<file path="config.mk">
export PLATFORM = asap7
export DESIGN_NAME = afifo_rd_ctrl
export DESIGN_NICKNAME = d
export VERILOG_FILES = /design/src/rtl/jtag_types_pkg.sv /design/src/rtl/afifo_rd_timer.sv /design/src/rtl/afifo_rd_ctrl.sv
export SDC_FILE = /design/constraint.sdc
export NUM_CORES = 1
export LEC_CHECK = 0
export BUFFER_PORTS_ARGS = -buffer_cell BUFx2_ASAP7_75t_R
export CAP_MARGIN = 20
export CORE_MARGIN = 1
export CORE_UTILIZATION = 30
export CORNER = TC
export DETAILED_ROUTE_END_ITERATION = 7
export GPL_TIMING_DRIVEN = 0
export PLACE_DENSITY = 0.56
export SETUP_SLACK_MARGIN = 15.0
export SLEW_MARGIN = 40
export SYNTH_ARGS = -nofsm -noshare
export SYNTH_HDL_FRONTEND = slang
export SYNTH_SLANG_ARGS = --single-unit
</file>
<file path="constraint.sdc">
# times in ps, capacitances in fF
create_clock -name rclk -period 344 [get_ports rclk]
set_clock_uncertainty 5 [all_clocks]
set_input_delay 34.4 -clock rclk [delete_from_list [all_inputs] [get_ports rclk]]
set_output_delay 34.4 -clock rclk [all_outputs]
set_load 2 [all_outputs]
</file>
<file path="src/rtl/jtag_types_pkg.sv">
// Shared types for the asynchronous FIFO read-side logic.
//
// Contents:
//   afifo_rd_state_t  - unload controller state encoding
//   lane_count_width  - bits needed to hold a lane count of 0..bytes_per_word
package jtag_types_pkg;

    typedef enum logic [1:0] {
        RC_IDLE    = 2'd0,
        RC_FILL    = 2'd1,
        RC_PRESENT = 2'd2
    } afifo_rd_state_t;

    function automatic int lane_count_width(input int bytes_per_word);
        return $clog2(bytes_per_word + 1);
    endfunction

endpackage

</file>
<file path="src/rtl/afifo_rd_timer.sv">
// Saturating idle counter for the read-side unload controller.
//
// Ports:
//   rclk     in   read-domain clock
//   r_nrst   in   synchronous active-low reset
//   clear    in   force the count back to zero (highest priority after reset)
//   tick     in   count one idle cycle
//   expired  out  count has reached TIMEOUT (never asserted when TIMEOUT=0)
module afifo_rd_timer #(
    parameter int TIMEOUT = 16
) (
    input  logic rclk,
    input  logic r_nrst,
    input  logic clear,
    input  logic tick,
    output logic expired
);

    localparam int TW = (TIMEOUT > 0) ? $clog2(TIMEOUT + 1) : 1;
    localparam logic [TW-1:0] TMAX = TW'(TIMEOUT);

    logic [TW-1:0] count_q;

    // Counter holds at TMAX so a long-idle partial word keeps requesting presentation.
    // With TIMEOUT=0 TMAX is zero, so the counter never moves and expired stays low.
    always_ff @(posedge rclk) begin
        if (!r_nrst) begin
            count_q <= '0;
        end else if (clear) begin
            count_q <= '0;
        end else if (tick && (count_q != TMAX)) begin
            count_q <= count_q + TW'(1);
        end
    end

    assign expired = (TIMEOUT != 0) && (count_q == TMAX);

endmodule

</file>
<file path="src/rtl/afifo_rd_ctrl.sv">
// Read-side unload controller for the asynchronous FIFO (rclk domain only).
// Pops first-word-fall-through entries and packs them into words, lane 0 first.
// A word is presented when full, on flush, or after an idle timeout.
//
// Ports:
//   rclk       in   read-domain clock
//   r_nrst     in   synchronous active-low reset
//   enable     in   allow popping from the FIFO
//   flush      in   request presentation of a partial word
//   empty      in   FIFO empty flag
//   rdata      in   FIFO head entry, valid while empty=0
//   rinc       out  pop strobe to the FIFO
//   out_valid  out  packed word valid (registered)
//   out_ready  in   consumer accepts the word
//   out_data   out  packed word, unused lanes zero
//   out_count  out  number of valid lanes in out_data
module afifo_rd_ctrl
    import jtag_types_pkg::*;
#(
    parameter int DATA_WIDTH     = 8,
    parameter int BYTES_PER_WORD = 4,
    parameter int TIMEOUT        = 16
) (
    input  logic                                   rclk,
    input  logic                                   r_nrst,
    input  logic                                   enable,
    input  logic                                   flush,
    input  logic                                   empty,
    input  logic [DATA_WIDTH-1:0]                  rdata,
    output logic                                   rinc,
    output logic                                   out_valid,
    input  logic                                   out_ready,
    output logic [DATA_WIDTH*BYTES_PER_WORD-1:0]   out_data,
    output logic [$clog2(BYTES_PER_WORD+1)-1:0]    out_count
);

    localparam int CW = lane_count_width(BYTES_PER_WORD);
    localparam int WW = DATA_WIDTH * BYTES_PER_WORD;
    localparam logic [CW-1:0] LAST_LANE = CW'(BYTES_PER_WORD - 1);

    afifo_rd_state_t state_q;
    afifo_rd_state_t state_d;

    logic [CW-1:0] count_q;
    logic [WW-1:0] pack_q;
    logic          out_valid_q;
    logic          pop;
    logic          handshake;
    logic          timer_clear;
    logic          timer_tick;
    logic          timer_expired;

    // Gating with r_nrst keeps the FIFO untouched during the reset cycle even though
    // the state register only returns to IDLE at the reset edge.
    assign pop       = r_nrst && (state_q == RC_FILL) && enable && !empty;
    assign rinc      = pop;
    assign handshake = out_valid_q && out_ready;

    // Next-state logic. A pop on the last lane or together with a flush presents at the
    // same edge, so the popped entry is always part of the presented word.
    always_comb begin
        state_d = state_q;
        case (state_q)
            RC_IDLE: begin
                if (enable) begin
                    state_d = RC_FILL;
                end
            end
            RC_FILL: begin
                if (pop) begin
                    if ((count_q == LAST_LANE) || flush) begin
                        state_d = RC_PRESENT;
                    end
                end else if (count_q != '0) begin
                    if (flush || timer_expired) begin
                        state_d = RC_PRESENT;
                    end
                end else if (!enable) begin
                    state_d = RC_IDLE;
                end
            end
            RC_PRESENT: begin
                if (handshake) begin
                    state_d = enable ? RC_FILL : RC_IDLE;
                end
            end
            default: begin
                state_d = RC_IDLE;
            end
        endcase
    end

    always_ff @(posedge rclk) begin
        if (!r_nrst) begin
            state_q <= RC_IDLE;
        end else begin
            state_q <= state_d;
        end
    end

    // The timer only runs while a partial word sits in FILL without new entries arriving.
    assign timer_clear = pop || (state_q != RC_FILL) || (state_d == RC_PRESENT);
    assign timer_tick  = (state_q == RC_FILL) && (count_q != '0) && !pop;

    afifo_rd_timer #(
        .TIMEOUT (TIMEOUT)
    ) u_timer (
        .rclk    (rclk),
        .r_nrst  (r_nrst),
        .clear   (timer_clear),
        .tick    (timer_tick),
        .expired (timer_expired)
    );

    // Packing register doubles as out_data. Lanes are zeroed after each handshake so a
    // later partial word shows zeros in its unused lanes.
    always_ff @(posedge rclk) begin
        if (!r_nrst) begin
            count_q     <= '0;
            pack_q      <= '0;
            out_valid_q <= 1'b0;
        end else if (handshake) begin
            count_q     <= '0;
            pack_q      <= '0;
            out_valid_q <= 1'b0;
        end else begin
            if (pop) begin
                pack_q[count_q*DATA_WIDTH +: DATA_WIDTH] <= rdata;
                count_q <= count_q + CW'(1);
            end
            if ((state_q == RC_FILL) && (state_d == RC_PRESENT)) begin
                out_valid_q <= 1'b1;
            end
        end
    end

    assign out_valid = out_valid_q;
    assign out_data  = pack_q;
    assign out_count = count_q;

endmodule
</file>
==> implementation parameters, run 1 <==
Parameter                              Value

Run status
  Result of the run    finished, final reports clean

Logic synthesis
  Number of flip-flops and latches in the synthesized netlist    between 40 and 50
  Share of async-settable or async-resettable flops after synthesis    0%
  Total standard cell area after synthesis    between 20 and 30 um2
  Fraction of the yosys area taken by sequential cells    45.96%
  Area fraction of the dominant cell type after synthesis    a little under half
  Cells after synthesis    211
  Average size of a mapped cell    0.1293 um2
  Library cell with the largest summed area after synthesis    DFFHQNx1_ASAP7_75t_R
  Top cells by instance count after synthesis    43 x DFFHQNx1_ASAP7_75t_R, 43 x INVx1_ASAP7_75t_R, 33 x OA211x2_ASAP7_75t_R
  Syn_nets    225
  Post-synth top flop    DFFHQNx1_ASAP7_75t_R
  Number of distinct library cells after synthesis    25
  Top area cells in the synthesized netlist    DFFHQNx1_ASAP7_75t_R 46%, OA211x2_ASAP7_75t_R 14%, NAND2x1_ASAP7_75t_R 10%
  Synth warn    1

Layout
  N_diodes    0
  Number of nets in the finished design    ~290
  Area Growth Syn to Fin    24.27%
  Register Area    around 13 um2
  Fillcell total    459
  Multi-input logic area    11.72 um2
  Layout cell share with drive strength beyond 1    46.69%

Place
  Gpl congestion    approximately 0.51
  Number of buffer cells added on primary ports    50
  Estimated wirelength of the detail-placed design    between 400 and 500 um

Routing
  Number of DRC markers in iteration 0    34
  Number of vias in the routed layout    2007
  Count of nets left with antenna violations after detail routing    0
  WL per Instance    between 1.5 and 2 um
  DR pass1 iterations    4
  # DRC    0
  Detail-routed via count per cell    5.868
  Aggregate routed wire length    572 um

Clock network
  TritonCTS clock tree    built
  Maximum count of clock buffers along a single path    2
  Number of levels the H-tree was split into    2
  Clock sink count    43
  Cts bufs inserted    5
  Cell at the root of the clock tree    BUFx2_ASAP7_75t_R
  Register clock-pin slew on the reported worst setup and hold paths    40 ps
  Clock latency of the later-clocked register in the worst-skew pair    between 50 and 60 ps

Global routing
  Via count of the first global-routing pass    1888
  M3 demand-to-capacity share in global routing    9.430%
  GRT M2 Usage    12.43%
  Gr usage total    5.291%
  Global-route wire length before repair    ~900 um
  Maximum number of pins on one net before global-route repair    13
  M4 layer usage reported by global route    ~2.4%
  Global-route layer with the greatest usage    M2
  Remaining Overflow, GRT    0

Timing
  Maximum operating frequency    3275 MHz
  Hold WS    about 5 ps
  Actual transition at the worst max-transition pin    57.87 ps
  Number of hold-slack violations in the final timing report    0
  RSZ-0062 raised after global routing    false
  Max-slew violation total from the final report    0
  Worst slew slack as a fraction of its limit    81.91%
  Final count of negative-setup-slack endpoints    0
  Time the worst path needs with I/O delays and setup    305.3 ps
  Setup TNS    0 ps
  Final clock period utilization by the worst path    88.75%

Pwr
  Areal power density over the cells    7216 nW/um2
  Worst-case vdd ir drop    about 2.1 mV
  Static Leak    about 35 nW
  Power after layout    0.2446 mW

Worst hold path
  Beginning of the worst hold path    rdata[4]
  Worst hold path endpoint    out_data[4]
  Worst hold-check path type    in2reg
  Worst hold path stage count    2

Setup path
  R2R Path Start    state_q[0]
  Capturing element type of the critical path    primary output
  Worst EP arrival    ~270 ps
  Reg-to-reg endpoint    out_data[14]
  Crit Path Category    reg2out
  Required arrival time at the worst endpoint    305 ps
  R2R depth    7
  Slack of the worst reg-to-reg path    ~56 ps
  CP max FO    10
  Critical path startpoint category    register

Floorplanning
  Placeable Area    89.81 um2
  Floorplan die height    11.54 um
  Effective utilization at floorplan    30.37%
  Io pins    51
  Die area    133.1 um2
  Row count    35
  Horiz. Die Dim    11.54 um

Run
  Max capacitance violation total    0
registers in the layout (all words and copies together), names as in the netlist:
register and count:
out_data 32, state_q 2, out_count 3, u_timer.count_q 5, out_valid 1
power by group:
group / internal, mW / switching, mW
Sequential: 0.149 / 0.000751
Clock: 0.0282 / 0.0479
Combinational: 0.00876 / 0.0103
metrics by stage:
stage | worst slack [ps] | std cells | utilization (%) | instance area, um2
finish | 38.70 | 342 | 37.74 | 33.90
global route | 26.05 | 342 | 37.74 | 33.90
CTS | 24.93 | 341 | 37.63 | 33.80
detailed placement | 59.92 | 331 | 36.70 | 32.97
global placement | 59.97 | 331 | 36.70 | 32.97
floorplan | 72.80 | 211 | - | 27.28
cells in the final DEF, fill, tap and decap left out, types with 2 or more instances in the layout:
cell	instances
AND3x1_ASAP7_75t_R	4
BUFx2_ASAP7_75t_R	61
OA211x2_ASAP7_75t_R	33
XNOR2x2_ASAP7_75t_R	2
INVx1_ASAP7_75t_R	42
OR4x1_ASAP7_75t_R	5
OR3x1_ASAP7_75t_R	2
AO21x1_ASAP7_75t_R	10
BUFx3_ASAP7_75t_R	7
BUFx4f_ASAP7_75t_R	2
OAI21x1_ASAP7_75t_R	3
DFFHQNx1_ASAP7_75t_R	43
AND2x2_ASAP7_75t_R	6
OA21x2_ASAP7_75t_R	5
NAND2x1_ASAP7_75t_R	32
OR2x2_ASAP7_75t_R	3
AND4x2_ASAP7_75t_R	2
area by class of cell:
class                   count  share of cell area, %
flip-flops and latches     43                  36.99
multi-input cells         114                  34.58
repair buffers             53                  11.48
well taps                  70                  6.022
inverters                  43                  5.591
plain buffers              11                  3.355
clock buffers               8                  1.978
timing repair:
action                                  4_1_cts  5_1_grt
resized for setup                             0        1
hold endpoints to repair                      1        0
hold buffers                                  1        0
endpoints found under the setup margin        1        1
setup buffers                                 1        1
per-layer routing:
layer	vias to the layer above	wire length, um	share of wire [%]
M7	-	0	0
M6	0	0	0
M5	0	22	3.8
M4	31	51	8.9
M3	105	252	44
M2	1056	245	43
M1	815	-	-
critical path: stages, from the launching register on:
cell                  delay [ps]
DFFHQNx1_ASAP7_75t_R          62
INVx1_ASAP7_75t_R             14
OR4x2_ASAP7_75t_R             55
INVx2_ASAP7_75t_R             22
BUFx3_ASAP7_75t_R             30
BUFx2_ASAP7_75t_R             26
worst max-delay path by stage:
stage                          start      endpoint  slack, ps  cells past startpoint
after floorplan           state_q[1]  out_data[16]         73                      7
after global placement    state_q[1]  out_data[14]         60                      7
after detailed placement  state_q[1]  out_data[15]         60                      7
after CTS                 state_q[0]          rinc         25                      4
after global routing      state_q[1]          rinc         26                      5
final                     state_q[1]          rinc         39                      5
kinds of logic after synthesis:
kind of cell              Yosys count  synth area share (%)
buffers and inverters              54                 11.06
AOI/OAI and AO/OA                  53                 21.81
xor gates and xnor gates            3                 1.764
DFF                                43                 45.96
and+or+nand+nor                    58                 19.40
Note: power is estimated with default switching activity, not from simulation.
==> inputs of run 2 (changes only) <==
--- a/config.mk
+++ b/config.mk
@@ -12,6 +12,7 @@
 export CORNER = TC
 export DETAILED_ROUTE_END_ITERATION = 7
 export GPL_TIMING_DRIVEN = 0
+export MAX_ROUTING_LAYER = M5
 export PLACE_DENSITY = 0.56
 export SETUP_SLACK_MARGIN = 15.0
 export SLEW_MARGIN = 40
==> implementation parameters, run 2 (synthesis gave the netlist of run 1 again) <==
Parameter                              Value

Layout
  Commonest cells after routing, fill and taps aside    61 x BUFx2_ASAP7_75t_R, 43 x DFFHQNx1_ASAP7_75t_R, 42 x INVx1_ASAP7_75t_R, 33 x OA211x2_ASAP7_75t_R, 32 x NAND2x1_ASAP7_75t_R
  Fillcell total    459 (unchanged)
  N_diodes    0 (unchanged)
  Layout cell share with drive strength beyond 1    46.69% (unchanged)
  Number of nets in the finished design    285 (unchanged)
  Largest register FFs    32 (unchanged)
  Multi-input logic area    11.72 um2 (unchanged)
  Area Growth Syn to Fin    24.27% (unchanged)
  Register Area    12.54 um2 (unchanged)
  Commonest non-fill, non-tap cell in the layout    BUFx2_ASAP7_75t_R

Setup path
  Max stage delay on crit path    62 ps (about the same)
  R2R depth    7 (unchanged)
  Worst EP arrival    266 ps (about the same)
  Critical path buffers and inverters    4 (unchanged)
  CP max FO    10 (unchanged)
  Slack of the worst reg-to-reg path    57 ps (about the same)
  Cell family with the largest share of critical-path delay    buffers and inverters
  Capturing element type of the critical path    primary output
  Crit Path Category    reg2out
  Count of cell instances traversed by the critical path    5 (unchanged)
  CP Launch Point    state_q[1]
  Required arrival time at the worst endpoint    305 ps (about the same)
  R2R Path Start    state_q[0]
  Critical path startpoint category    register
  Sequence of cells on the critical path    INVx1 > OR4x2 > INVx2 > BUFx3 > BUFx2
  Crit path max-delay cell type    DFFHQNx1_ASAP7_75t_R

Place
  Estimated wirelength of the detail-placed design    428.2 um (unchanged)
  Number of buffer cells added on primary ports    50 (unchanged)
  Gpl congestion    0.5336 (+3.9%)

Floorplanning
  Die area    133.1 um2 (unchanged)
  Horiz. Die Dim    11.54 um (unchanged)
  Placeable Area    89.81 um2 (unchanged)
  Row count    35 (unchanged)
  Floorplan die height    11.54 um (unchanged)
  Io pins    51 (unchanged)
  Effective utilization at floorplan    30.37% (unchanged)

Routing
  Count of nets left with antenna violations after detail routing    0 (unchanged)
  Number of vias in the routed layout    1985 (-1.1%)
  DR pass1 iterations    4 (unchanged)
  WL per Instance    1.670 um (-0.17%)
  Detail-routed via count per cell    5.804 (-1.1%)
  Routed length on M3    258 um (+2.4%)
  # DRC    0 (unchanged)
  M4 routed wirelength    37 um (-27%)
  Aggregate routed wire length    571 um (-0.17%)
  Routed length on M2    256 um (+4.5%)
  Number of DRC markers in iteration 0    28 (-18%)

Timing
  Hold WS    4.515 ps (-0.4645 ps)
  Final count of negative-setup-slack endpoints    0 (unchanged)
  RSZ-0062 raised after global routing    false
  Maximum operating frequency    3276 MHz (about the same)
  Time the worst path needs with I/O delays and setup    305.3 ps (-0.01930 ps)
  Setup TNS    0 ps (unchanged)
  Number of hold-slack violations in the final timing report    0 (unchanged)
  Max-slew violation total from the final report    0 (unchanged)
  Worst slew slack as a fraction of its limit    81.89% (about the same)
  Final clock period utilization by the worst path    88.74% (about the same)
  Actual transition at the worst max-transition pin    57.96 ps (+0.08624 ps)

Pwr
  Static Leak    34.90 nW (unchanged)
  Areal power density over the cells    7215 nW/um2 (about the same)
  Worst-case vdd ir drop    2.147 mV (about the same)

Global routing
  Remaining Overflow, GRT    0 (unchanged)
  Maximum number of pins on one net before global-route repair    13 (unchanged)
  Via count of the first global-routing pass    1886 (-0.11%)
  Gr usage total    6.880% (+1.6 points)
  Global-route wire length before repair    901 um (+0.33%)

Clock network
  TritonCTS clock tree    built
  Maximum count of clock buffers along a single path    2 (unchanged)
  Clock sink count    43 (unchanged)
  Number of levels the H-tree was split into    2 (unchanged)
  Cts bufs inserted    5 (unchanged)
  Register clock-pin slew on the reported worst setup and hold paths    40 ps (about the same)
  Clock latency of the later-clocked register in the worst-skew pair    55 ps (about the same)
  Cell at the root of the clock tree    BUFx2_ASAP7_75t_R

Worst hold path
  Worst hold-check path type    in2reg
  Worst hold path stage count    2 (unchanged)
  Beginning of the worst hold path    rdata[4]

Run
  Max capacitance violation total    0 (unchanged)

Run status
  Result of the run    finished, final reports clean
run 2: cell counts in the layout (fill, tap and decap cells not counted):
No cell type changed its count.
run 2: worst paths after layout:
kind / end
setup / recovery: rinc
hold / removal: out_data[4]
setup reg to reg: out_data[14]
hold reg to reg: u_timer.count_q[3]
run 2: report_power, final:
group	internal (mW)	switching [mW]
logic	0.00876	0.0103
clock network	0.0282	0.0478
registers	0.149	0.000755
run 2: metal layers:
metal | up-vias | GRT usage (%) | part of all wire (%)
M7 | - | - | 0
M6 | 0 | - | 0
M5 | 0 | 1.641 | 3.3
M4 | 30 | 2.063 | 6.5
M3 | 90 | 9.590 | 45
M2 | 1050 | 12.62 | 45
M1 | 815 | - | -
run 2: what timing repair did:
action	CTS	global route
setup buffers	1	1
pin swaps	0	0
hold buffers	1	0
gates resized for setup	0	1
endpoints found under the setup margin	1	1
hold endpoints to repair	1	0
run 2: through the flow:
| step | power [mW] | std cells | setup slack [ps] | instance area, um2 | utilization, % |
|---|---|---|---|---|---|
| CTS | 0.2456 | 341 | 24.86 | 33.80 | 37.63 |
| detailed placement | 0.1747 | 331 | 59.87 | 32.97 | 36.70 |
| floorplan | 0.1674 | 211 | 72.80 | 27.28 | - |
| finish | 0.2446 | 342 | 38.72 | 33.90 | 37.74 |
| global route | 0.2518 | 342 | 26.09 | 33.90 | 37.74 |
| global placement | 0.1747 | 331 | 59.92 | 32.97 | 36.70 |
run 2: cell type report:
cell class / count / share of cell area, %
inverters: 43 / 5.591
flip-flops and latches: 43 / 36.99
plain buffers: 11 / 3.355
repair buffers: 53 / 11.48
well taps: 70 / 6.022
clock buffers: 8 / 1.978
multi-input cells: 114 / 34.58
==> inputs of run 3 (changes only) <==
--- a/config.mk
+++ b/config.mk
@@ -5,7 +5,7 @@
 export SDC_FILE = /design/constraint.sdc
 export NUM_CORES = 1
 export LEC_CHECK = 0
-export BUFFER_PORTS_ARGS = -buffer_cell BUFx2_ASAP7_75t_R
+export BUFFER_PORTS_ARGS = -buffer_cell BUFx4_ASAP7_75t_R
 export CAP_MARGIN = 20
 export CORE_MARGIN = 1
 export CORE_UTILIZATION = 30
@@ -19,3 +19,4 @@
 export SYNTH_ARGS = -nofsm -noshare
 export SYNTH_HDL_FRONTEND = slang
 export SYNTH_SLANG_ARGS = --single-unit
+export TNS_END_PERCENT = 1
==> constraint.sdc (replaced) <==
# times in ps, capacitances in fF
create_clock -name rclk -period 350 [get_ports rclk]
set_clock_uncertainty 5 [all_clocks]
set_input_delay 35 -clock rclk [delete_from_list [all_inputs] [get_ports rclk]]
set_output_delay 35 -clock rclk [all_outputs]
set_load 2 [all_outputs]
==> implementation parameters, run 3 (synthesis gave the netlist of run 1 again) <==
Parameter                              Value

Run status
  Result of the run    finished, final reports clean

Place
  Placement Cell Area    34.42 um2 (+4.4%)
  Gpl congestion    0.5261 (-1.4%)
  Number of buffer cells added on primary ports    50 (unchanged)
  Cell count after placement    331 (unchanged)
  Estimated wirelength of the detail-placed design    423 um (-1.2%)

Floorplanning
  Floorplan die height    11.54 um (unchanged)
  Row count    35 (unchanged)
  Io pins    51 (unchanged)
  Die area    133.1 um2 (unchanged)
  Placeable Area    89.81 um2 (unchanged)
  Horiz. Die Dim    11.54 um (unchanged)
  Effective utilization at floorplan    30.37% (unchanged)

Pwr
  Power after layout    0.2343 mW (-4.2%)
  Static Leak    38.68 nW (+11%)
  Areal power density over the cells    6677 nW/um2 (-7.5%)
  Worst-case vdd ir drop    1.629 mV (-24%)

Timing
  Maximum operating frequency    3121 MHz
  Setup TNS    0 ps (unchanged)
  Time the worst path needs with I/O delays and setup    320.4 ps
  RSZ-0062 raised after global routing    false
  Number of hold-slack violations in the final timing report    0 (unchanged)
  Max-slew violation total from the final report    0 (unchanged)
  Final count of negative-setup-slack endpoints    0 (unchanged)
  Worst slew slack as a fraction of its limit    81.90% (about the same)
  Actual transition at the worst max-transition pin    57.93 ps (-0.03146 ps)
  Final clock period utilization by the worst path    between 90 and 100%

Routing
  Detail-routed via count per cell    5.709 (-1.6%)
  Count of nets left with antenna violations after detail routing    0 (unchanged)
  WL per Instance    1.626 um (-2.6%)
  Routed length on M3    247 um (-4.3%)
  # DRC    0 (unchanged)
  Routed length on M2    252 um (-1.6%)
  DR pass1 iterations    3 (-1)
  Number of DRC markers in iteration 0    48 (+71%)
  M4 routed wirelength    34 um (-8.1%)
  Aggregate routed wire length    553 um (-3.2%)
  Number of vias in the routed layout    1941 (-2.2%)

Clock network
  Cell at the root of the clock tree    BUFx2_ASAP7_75t_R
  Clock sink count    43 (unchanged)
  Number of levels the H-tree was split into    2 (unchanged)
  Cts bufs inserted    5 (unchanged)
  TritonCTS clock tree    built
  Maximum count of clock buffers along a single path    2 (unchanged)
  Clock latency of the later-clocked register in the worst-skew pair    54 ps (about the same)
  Register clock-pin slew on the reported worst setup and hold paths    40 ps (about the same)

Global routing
  Remaining Overflow, GRT    0 (unchanged)
  Global-route wire length before repair    876 um (-2.8%)
  Gr usage total    6.642% (-0.24 points)
  Maximum number of pins on one net before global-route repair    14 (+1)
  Via count of the first global-routing pass    1825 (-3.2%)

Layout
  Final standard cell count with taps included and fillers excluded    340 (-0.58%)
  Largest register FFs    32 (unchanged)
  Area Growth Syn to Fin    28.65%
  Commonest cells after routing, fill and taps aside    50 x BUFx4_ASAP7_75t_R, 43 x DFFHQNx1_ASAP7_75t_R, 42 x INVx1_ASAP7_75t_R, 33 x OA211x2_ASAP7_75t_R, 32 x NAND2x1_ASAP7_75t_R
  Number of nets in the finished design    283 (-0.70%)
  Post-route cell area    35.09 um2 (+3.5%)
  N_diodes    0 (unchanged)
  Fillcell total    487 (+6.1%)
  Layout cell share with drive strength beyond 1    46.30% (-0.39 points)
  Commonest non-fill, non-tap cell in the layout    BUFx4_ASAP7_75t_R

Run
  Max capacitance violation total    0 (unchanged)

Setup path
  Crit Path Category    reg2out
  Required arrival time at the worst endpoint    310 ps (+5 ps)
  Critical path startpoint category    register
  Max stage delay on crit path    71 ps (+8 ps)
  Worst EP arrival    280 ps (+15 ps)
  Crit path max-delay cell type    DFFHQNx1_ASAP7_75t_R
  Sequence of cells on the critical path    INVx1 > OR4x2 > INVx2 > BUFx3 > BUFx4
  CP max FO    10 (unchanged)
  Capturing element type of the critical path    primary output

Worst hold path
  Worst hold-check path type    in2reg
-- run 3: cell count changes in the layout (fill, tap and decap cells not counted) --
cell,delta
BUFx2_ASAP7_75t_R,-50
BUFx4f_ASAP7_75t_R,-2
BUFx3_ASAP7_75t_R,-2
BUFx4_ASAP7_75t_R,+50
INVx3_ASAP7_75t_R,+2
-- run 3: worst max-delay path, delay by kind of cell, from the launching register on --
| kind | cells | cell delay [ps] |
|---|---|---|
| buf+inv | 4 | 99 |
| flops | 1 | 71 |
| simple gates | 1 | 55 |
-- run 3: routing by layer --
layer / global-route usage [%] / part of all wire, % / vias to the layer above
M1: - / - / 811
M2: 12.33 / 46 / 1012
M3: 9.430 / 45 / 88
M4: 1.644 / 6.1 / 30
M5: 1.548 / 3.4 / 0
M6: - / 0 / 0
M7: - / 0 / -
-- run 3: cell type report --
class / count / area [um2] / area share [%]
Tap cell: 70 / 2.041 / 5.816
Clock buffer: 6 / 0.4374 / 1.246
Buffer: 11 / 1.137 / 3.241
Clock inverter: 2 / 0.1458 / 0.4155
Multi-Input combinational cell: 114 / 11.72 / 33.40
Timing Repair Buffer: 51 / 5.176 / 14.75
Sequential cell: 43 / 12.54 / 35.73
Inverter: 43 / 1.895 / 5.401
-- run 3: worst paths after layout --
kind                              to  slack, ps  cells after the start          startpoint
setup / recovery                rinc         30                      5          state_q[1]
hold / removal          out_data[19]         11                      2            rdata[3]
setup reg to reg        out_data[16]         62                      7          state_q[1]
hold reg to reg   u_timer.count_q[3]         66                      2  u_timer.count_q[3]
-- run 3: through the flow --
step	hold slack (ps)	worst slack, ps	utilization (%)
2_1_floorplan	33.09	78.80	-
4_1_cts	9.114	15.42	39.06
3_5_place_dp	62.88	65.70	38.33
6_report	10.67	29.56	39.07
5_1_grt	5.820	18.22	39.07
3_3_place_gp	62.63	66.53	38.33
-- run 3: where the power goes --
part           total (mW)  internal [mW]  switching, mW
clock              0.0673         0.0198         0.0475
combinational      0.0199         0.0102        0.00972
sequential          0.147          0.146       0.000922
-- run 3: what timing repair did --
action,4_1_cts,5_1_grt
setup buffers,0,0
gates resized for setup,0,1
hold buffers,1,0
setup endpoints to repair,0,1
endpoints found under the hold margin,1,0
